--- config.mk ---
export PLATFORM = asap7
export DESIGN_NAME = backbone_product_acc
export DESIGN_NICKNAME = d
export VERILOG_FILES = /design/src/rtl/backbone_product_acc.sv
export SDC_FILE = /design/constraint.sdc
export NUM_CORES = 2
export LEC_CHECK = 0
export BUFFER_PORTS_ARGS = -buffer_cell BUFx4_ASAP7_75t_R
export CAP_MARGIN = 0
export CELL_PAD_IN_SITES_DETAIL_PLACEMENT = 1
export CELL_PAD_IN_SITES_GLOBAL_PLACEMENT = 1
export CORE_ASPECT_RATIO = 1.5
export CORE_MARGIN = 1
export CORE_UTILIZATION = 35
export CORNER = TC
export DETAILED_ROUTE_END_ITERATION = 16
export PLACE_DENSITY = 0.7
export SETUP_SLACK_MARGIN = 50.0
export SLEW_MARGIN = 10
export SYNTH_ARGS = -nofsm -noshare
export SYNTH_HDL_FRONTEND = slang
export SYNTH_SLANG_ARGS = --single-unit
--- constraint.sdc ---
# times in ps, capacitances in fF
create_clock -name clk -period 1865 [get_ports clk]
set_clock_uncertainty 20 [all_clocks]
set_input_delay 93.25 -clock clk [delete_from_list [all_inputs] [get_ports clk]]
set_output_delay 93.25 -clock clk [all_outputs]
set_load 1 [all_outputs]
--- src/rtl/backbone_product_acc.sv ---
// Backbone product accumulator: selects one message per variable node, optionally skips one node,
// and reduces the selections by saturating fixed-point product (mode 0) or saturating sum (mode 1).
module backbone_product_acc #(
  parameter int J    = 14,
  parameter int A    = 2,
  parameter int DW   = 32,
  parameter int FRAC = 16,
  localparam int J_WIDTH = $clog2(J) + 1,
  localparam int A_WIDTH = $clog2(A) + 1
) (
  input  logic                   clk,
  input  logic                   rst,
  input  logic [J*A*DW-1:0]      s_alpha_u,
  input  logic [J*A_WIDTH-1:0]   s_x_initial,
  input  logic [J_WIDTH-1:0]     s_ind_j,
  input  logic                   s_excl_en,
  input  logic                   s_mode,
  input  logic                   s_valid,
  output logic                   s_ready,
  output logic [DW-1:0]          m_result,
  output logic                   m_sat,
  output logic                   m_idx_err,
  output logic                   m_valid,
  input  logic                   m_ready
);

  typedef enum logic [1:0] {IDLE, ACC, OUT} state_t;

  localparam logic signed [2*DW-1:0] HALF = (2*DW)'(1) << (FRAC - 1);
  localparam logic signed [2*DW-1:0] MAXW = ((2*DW)'(1) << (DW - 1)) - (2*DW)'(1);
  localparam logic signed [2*DW-1:0] MINW = -((2*DW)'(1) << (DW - 1));
  localparam logic signed [DW-1:0]   ONE  = DW'(1) << FRAC;

  state_t                  state;
  logic [J_WIDTH-1:0]      cnt;
  logic signed [DW-1:0]    acc;
  logic                    sat_q;
  logic                    err_q;
  logic                    mode_q;
  logic                    excl_q;
  logic [J_WIDTH-1:0]      ind_q;
  logic [DW-1:0]           alpha_q [J][A];
  logic [A_WIDTH-1:0]      x_q [J];

  logic [A_WIDTH-1:0]      x_cur;
  logic signed [DW-1:0]    sel;
  logic                    skip_excl;
  logic                    bad_idx;
  logic signed [2*DW-1:0]  prod;
  logic signed [DW:0]      sum;
  logic signed [2*DW-1:0]  wide;
  logic signed [DW-1:0]    acc_next;
  logic                    sat_hit;

  assign s_ready = (state == IDLE) && !rst;

  // Datapath for the node under cnt; exclusion takes precedence over a bad selector.
  always_comb begin
    x_cur = '0;
    sel   = '0;
    for (int j = 0; j < J; j++) begin
      if (cnt == J_WIDTH'(j)) begin
        x_cur = x_q[j];
        for (int a = 0; a < A; a++) begin
          if (x_q[j] == A_WIDTH'(a)) sel = alpha_q[j][a];
        end
      end
    end
    skip_excl = excl_q && (cnt == ind_q);
    bad_idx   = x_cur >= A_WIDTH'(A);
    prod = $signed({{DW{acc[DW-1]}}, acc}) * $signed({{DW{sel[DW-1]}}, sel});
    sum  = $signed({acc[DW-1], acc}) + $signed({sel[DW-1], sel});
    if (mode_q) wide = {{(DW-1){sum[DW]}}, sum};
    else        wide = (prod + HALF) >>> FRAC;
    sat_hit  = 1'b0;
    acc_next = wide[DW-1:0];
    if (wide > MAXW) begin
      acc_next = MAXW[DW-1:0];
      sat_hit  = 1'b1;
    end else if (wide < MINW) begin
      acc_next = MINW[DW-1:0];
      sat_hit  = 1'b1;
    end
    if (skip_excl || bad_idx) begin
      acc_next = acc;
      sat_hit  = 1'b0;
    end
  end

  always_ff @(posedge clk) begin
    if (rst) begin
      state     <= IDLE;
      cnt       <= '0;
      acc       <= '0;
      sat_q     <= 1'b0;
      err_q     <= 1'b0;
      m_valid   <= 1'b0;
      m_result  <= '0;
      m_sat     <= 1'b0;
      m_idx_err <= 1'b0;
    end else begin
      case (state)
        IDLE: begin
          if (s_valid) begin
            for (int j = 0; j < J; j++) begin
              x_q[j] <= s_x_initial[j*A_WIDTH +: A_WIDTH];
              for (int a = 0; a < A; a++) begin
                alpha_q[j][a] <= s_alpha_u[(j*A+a)*DW +: DW];
              end
            end
            ind_q  <= s_ind_j;
            excl_q <= s_excl_en;
            mode_q <= s_mode;
            cnt    <= '0;
            sat_q  <= 1'b0;
            err_q  <= 1'b0;
            acc    <= s_mode ? '0 : ONE;
            state  <= ACC;
          end
        end
        ACC: begin
          acc   <= acc_next;
          sat_q <= sat_q | sat_hit;
          err_q <= err_q | (bad_idx && !skip_excl);
          cnt   <= cnt + J_WIDTH'(1);
          if (cnt == J_WIDTH'(J - 1)) state <= OUT;
        end
        OUT: begin
          if (!m_valid) begin
            m_valid   <= 1'b1;
            m_result  <= acc;
            m_sat     <= sat_q;
            m_idx_err <= err_q;
          end else if (m_ready) begin
            m_valid <= 1'b0;
            state   <= IDLE;
          end
        end
        default: state <= IDLE;
      endcase
    end
  end

endmodule

After elaboration in Yosys (flattened, before gate mapping)
Memory sizes are Yosys's and may differ from the RTL's.
Cells that the tools add are included.
{ "classes": {"n_addsub": 3, "multipliers": 1, "magnitude_cmp": 3, "n_eq_ne": 35, "mux": 82, "bitwise_logic": 4, "n_reduce_logical": 28} }
{ "op_table": {"columns": ["cell", "count"], "rows": [
  ["$mux 32", 46],
  ["$add 64x17->64 const B", 1],
  ["$gt 64x32->1 const B", 1],
  ["$lt 64x32->1 const B", 1],
  ["$mul 32x32->64", 1],
  ["$mux 64", 1],
  ["$pmux 32 s2", 1],
  ["$mux 2", 18],
  ["$add 32x32->33", 1],
  ["$eq 2x1->1 const B", 15],
  ["$eq 5x4->1 const B", 6],
  ["$logic_not 2->1", 15],
  ["$eq 5x3->1 const B", 4],
  ["$mux 17", 1],
  ["$eq 5x2->1 const B", 2],
  ["$mux 1", 10],
  ["$ne 2x2->1 const B", 5],
  ["$pmux 5 s2", 1],
  ["$pmux 2 s3", 1],
  ["$reduce_and 3->1", 2],
  ["$add 5x1->5 const B", 1],
  ["$eq 5x1->1 const B", 1],
  ["$eq 5x5->1", 1],
  ["$logic_not 5->1", 1],
  ["other kinds (12)", 19]
]} }
{ "totals": {"reg_bits": 83, "ram_bits": 924, "input_bits": 935, "output_inout_bits": 36, "elab_cells": 170, "n_memories": 2} }
{ "memory_table": {"columns": ["name", "words", "word_bits", "rd", "rd_ports_with_merged_regs", "wr", "line", "text"], "rows": [
  ["alpha_q", 14, 64, 14, 0, 14, "42", "logic [DW-1:0] alpha_q [J][A];"],
  ["x_q", 14, 2, 14, 0, 14, "43", "logic [A_WIDTH-1:0] x_q [J];"]
]} }

Depth between registers and ports, before layout
{ "depth": {"ltp_word": 52, "depth_mapped": 51, "mapped_depth_nobuf": 43} }

Least setup slack after synthesis
No wires, ideal clock.
{ "synth_timing": {"path_type": "register to register", "start": "register cnt[1]", "end": "register acc[12]", "setup_ps": 20.1, "arrival_time_ps": 1642.4, "t_required_ps": 1824.9, "path_slack_ps": 182.5, "path_stages_with_launch": 49, "n_path_buf": 8, "period_less_slack_ps": 1682.5, "path_cell_list": "DFFHQNx1 -> BUFx6f -> AND3x4 -> AND4x1 -> BUFx2 -> BUFx2 -> AO33x2 -> OR4x1 -> OR5x1 -> NOR2x1 -> BUFx2 -> BUFx2 -> BUFx2 -> NOR2x1 -> FAx1 -> XNOR2x2 -> XNOR2x2 -> OR4x1 -> [... 13 more ...] -> AO21x1 -> OA211x2 -> AND2x2 -> AOI22x1 -> INVx1 -> AOI211x1 -> OR3x1 -> OA21x2 -> XOR2x2 -> AND5x2 -> AND5x1 -> AND5x1 -> AO211x2 -> NAND2x2 -> OR2x2 -> BUFx12f -> BUFx12f -> OAI22x1"} }
{ "synth_via": {"elab_chain_cells": 49, "word_cells_on_any_way": 84, "classes_between": "add/sub: 2; mul: 1; order compare: 3; eq/ne: 15; mux: 59; reduce/logical: 4"} }
{ "synth_lines": {"columns": ["element", "line", "text"], "rows": [
  ["start: declaration", "35", "logic [J_WIDTH-1:0] cnt;"],
  ["start signal: assignment", "125", "cnt <= cnt + J_WIDTH'(1);"],
  ["$logic_not 5->1", "62", "if (cnt == J_WIDTH'(j)) begin"],
  ["$mux 32", "62", null],
  ["$mux 32 (2 in a row)", "65", "if (x_q[j] == A_WIDTH'(a)) sel = alpha_q[j][a];"],
  ["$mux 32", "62", null],
  ["$mux 32 (2 in a row)", "65", null],
  ["$mux 32", "62", null],
  ["$mux 32 (2 in a row)", "65", null],
  ["$mux 32", "62", null],
  ["[... 30 more ...]", null, null],
  ["$mul 32x32->64", "71", "prod = $signed({{DW{acc[DW-1]}}, acc}) * $signed({{DW{sel[DW-1]}}, sel});"],
  ["$add 64x17->64", "74", "else wide = (prod + HALF) >>> FRAC;"],
  ["$mux 64", "73", "if (mode_q) wide = {{(DW-1){sum[DW]}}, sum};"],
  ["$lt 64x32->1", "80", "end else if (wide < MINW) begin"],
  ["$mux 32", "80", null],
  ["$mux 32", "77", "if (wide > MAXW) begin"],
  ["$mux 32", "84", "if (skip_excl || bad_idx) begin"],
  ["$pmux 32 s2", "102", "case (state)"],
  ["end signal: assignment", "117", "acc <= s_mode ? '0 : ONE;"],
  ["end signal: assignment", "122", "acc <= acc_next;"],
  ["end: declaration", "36", "logic signed [DW-1:0] acc;"]
]} }
Parallel ways exist; a longest one is shown, timed or not. The select of a mux whose other input is x is not followed.
A chain may end at the register's enable or synchronous reset.

Worst setup path after layout
{ "layout_timing": {"start": "register cnt[1]", "end": "register acc[18]"} }
Same word-level chain as after synthesis.

==> impl_results.md <==
- Hold path depth: 3
- # setup viols final: 0
- P_sw: 2.42 mW
- Worst Path Max Fanout: 18
- Post-synthesis register bit count: 1007
- Hold Crit Class: in2reg
- Total power: 5.08 mW
- RSZ-0062 raised after global routing: false
- Routed via count: 104000
- Clk pin slew, worst setup/hold paths: 19 ps
- Switching Fraction: 47.6%
- Port bufs: 970
- Root buf cell: BUFx16f
- Reg2reg path depth: 40
- CP most frequent cell: INVx1
- Peak supply drop: 2440 uV
- First-pass GRT wire length: 71500 um
- Synthesis-to-layout area growth: 23.9%
- Leak Pwr: 1360 nW
- CTS HTree Levels: 2
- Row count: 265
- Pre-CTS WS: 26.9 ps
- Die height: 73.8 um
- XOR/XNOR share of the synthesized area: 6.45%
- Max Fclk: 0.559 GHz
- Die X: 49.9 um
- Slew Viols, Final: 117
- Count leader, synth: INVx1
- CTS buffer count: 55
- M3 Routed Length: 26700 um
- Mapped Nets: 12300
- YS warnings: 3
- Post-synth ARST share: 0%
- Final min period: 1787 ps
- Wirelength, routed: 52200 um
- Sequential fraction of the synthesis area: 24.4%
- Data required, critical path: 1938 ps
- Post-DR wirelength/cell: 3.77 um
- Synth top area cells: DFFHQNx1 (24%), FAx1 (16%), NOR2x1 (14%)
- Post-DP HPWL: 40600 um
- I/O pin count: 971
- Initial drt markers: 2382
- Fin crit share: 95.8%
- ANT cells: 0
- Rel. slew slack: -25.3%
- WS Path Type: reg2reg
- Filler cells: 22700
- Critical Path AT: 1860 ps
- Share of the core filled with cells: 43.5%
- Levels on crit path: 40
- Synthesized cell area: 1200 um^2
- Synthesized instance count: 10400
- P_int: 2.66 mW
- Grt ovf: 0
- Slowest CP cell: DFFHQNx2
- Vias per cell: 7.52
- Gpl congestion: 0.678
- Worst skew pair latency: 122 ps
- Post-layout worst setup margin: 77.6 ps
- Power Density: 3410 nW/um^2
- Largest area contributor in the netlist: DFFHQNx1
- CORE AREA: 3420 um^2
- Gr usage total: 16.7%
- Outcome: finished with violations
- CTS tree: built
- Adder-Cell Fraction of Synth Area: 18.3%
- Vias in the first global route: 101000
- Mapped Avg Cell Area: 0.116 um^2
- Failing checks: max-slew violations
- Main combinational cell family by area after synthesis: simple AND/OR/NAND/NOR gates
- DRT Pass-1 Iters: 5
- CTS sink count: 1007
- Max-Cap Viols: 0
- Largest net degree at the start of global routing: 183
- Post-synthesis simple-gate area fraction: 23.9%
- Share of cells above drive strength 1: 38.1%
- Share of the synthesized area in the top cell type: 24.4%
- Top_reg_cell synth: DFFHQNx1
- Crit path launch type: flop
- Initial core utilization: 35.1%
- Worst-margin pin slew: 401 ps
- FF-to-FF Start: cnt[1]$_SDFFE_PP0P_
- # DRC: 0
- Final net count: 15000
- Setup Total Neg Slack: 0 ps
- Hold_sp: s_x_initial[23]
- Buf/Inv on CP: 9
- M4 wire length: 6040 um
- Total die area: 3680 um^2
- Maximum clock path buffer count: 3
- Top cells by count, synth: INVx1 (2063), NOR2x1 (1962), AO21x1 (1112)
- Hold EP: x_q[1][7]$_DFFE_PP_
- Antenna Nets Post-Route: 0
- M2 Wirelength: 13700 um
- Flop pwr share: 19.5%
- Combinational Power Share: 68.0%
- Clock share of power: 12.5%
- Crit path max-delay family: simple AND/OR/NAND/NOR gates
- Critical R2R Capture: acc[18]$_SDFFE_PP0P_
- Element type at the critical path end: flop
- CP peak stage delay: 88 ps
- Synth unique cells: 55
- Hold Vio Cnt, Final: 0
- Complex-gate fraction of the synthesized area: 15.5%
- R2r setup slk: 78 ps
-- stage by stage --
step | instances | area [um^2] | hold slack, ps
6_report | 13800 | 1490 | 16.0
5_1_grt | 13800 | 1490 | 6.69
4_1_cts | 13800 | 1490 | 0.000527
3_5_place_dp | 11600 | 1300 | 50.3
3_3_place_gp | 11600 | 1300 | 50.3
2_1_floorplan | 10400 | 1200 | 48.8
-- routing by layer --
layer  vias to the layer above  GRT usage [%]  part of all wire, %
M7                           -          0.408                 0.32
M6                          18         0.0303                0.063
M5                          42           10.5                   11
M4                        1434           5.61                   12
M3                        7788           36.3                   51
M2                       59500           28.6                   26
M1                       35200              -                    -
-- cell usage in the layout (no fill, tap or decap), drive strengths merged, types with 178 or more instances in the layout --
cell / netlist / final
INV: 2065 / 2077
NAND2: 533 / 533
AO21: 1112 / 1112
XNOR2: 352 / 352
OA211: 190 / 190
DFFHQN: 1007 / 1007
AND2: 178 / 178
OR2: 294 / 294
BUF: 640 / 3386
FA: 968 / 968
NOR2: 1964 / 1964
-- area by class of cell --
| cell class | instances | area [um^2] | area share (%) |
|---|---|---|---|
| Clock inverter | 23 | 5.80 | 0.389 |
| Tap cell | 663 | 19.3 | 1.30 |
| Timing Repair Buffer | 3305 | 278 | 18.7 |
| Clock buffer | 81 | 29.5 | 1.98 |
| Multi-Input combinational cell | 6692 | 773 | 51.9 |
| Inverter | 2065 | 90.5 | 6.07 |
| Sequential cell | 1007 | 294 | 19.7 |
-- logic make-up (layout without fill, tap and decap cells) --
group	after synthesis	count (layout)
fa+ha+maj	1142	1142
buf+inv	2705	5474
compound gates	1823	1823
xor+xnor	484	484
flops	1007	1007
simple gates	3243	3243
-- worst register-to-register path: cells and delay by family, from the launching register on --
family	cells	stage delay (ps)
XOR/XNOR	5	260
AO/OA/AOI/OAI	8	251
AND/OR/NAND/NOR	14	595
flip-flops	1	88
buffers and inverters	9	319
adder cells (fa/ha/maj)	4	235
-- power by group through the flow --
| stage | registers, mW | logic (mW) | clock network, mW |
|---|---|---|---|
| floorplan | 0.922 | 2.74 | 0 |
| global placement | 1.00 | 3.17 | 0 |
| detailed placement | 1.00 | 3.20 | 0 |
| CTS | 0.983 | 3.36 | 0.631 |
| global route | 0.993 | 3.57 | 0.650 |
| finish | 0.989 | 3.45 | 0.637 |
-- sequential cells by signal (all words and copies together) (netlist names), 2 cells and up --
signal,cells
cnt,5
m_result,32
x_q,28
alpha_q,896
acc,32
state,2
ind_q,5
-- worst max-delay path by stage --
stage,end,start,slack [ps]
global placement,acc[23]$_SDFFE_PP0P_,cnt[1]$_SDFFE_PP0P_,32
CTS,acc[3]$_SDFFE_PP0P_,cnt[0]$_SDFFE_PP0P_,59
floorplan,acc[12]$_SDFFE_PP0P_,cnt[1]$_SDFFE_PP0P_,182
global route,acc[3]$_SDFFE_PP0P_,cnt[1]$_SDFFE_PP0P_,55
finish,acc[18]$_SDFFE_PP0P_,cnt[1]$_SDFFE_PP0P_,78
detailed placement,acc[18]$_SDFFE_PP0P_,cnt[3]$_SDFFE_PP0P_,27
-- what timing repair did --
action | CTS | global route
setup buffers | 15 | 18
hold endpoints to repair | 948 | 2
pin swaps | 10 | 11
gates resized for setup | 3 | 14
setup endpoints to repair | 21 | 32
hold buffers | 2097 | 2
No activity file was read; power rests on OpenSTA's default activity.
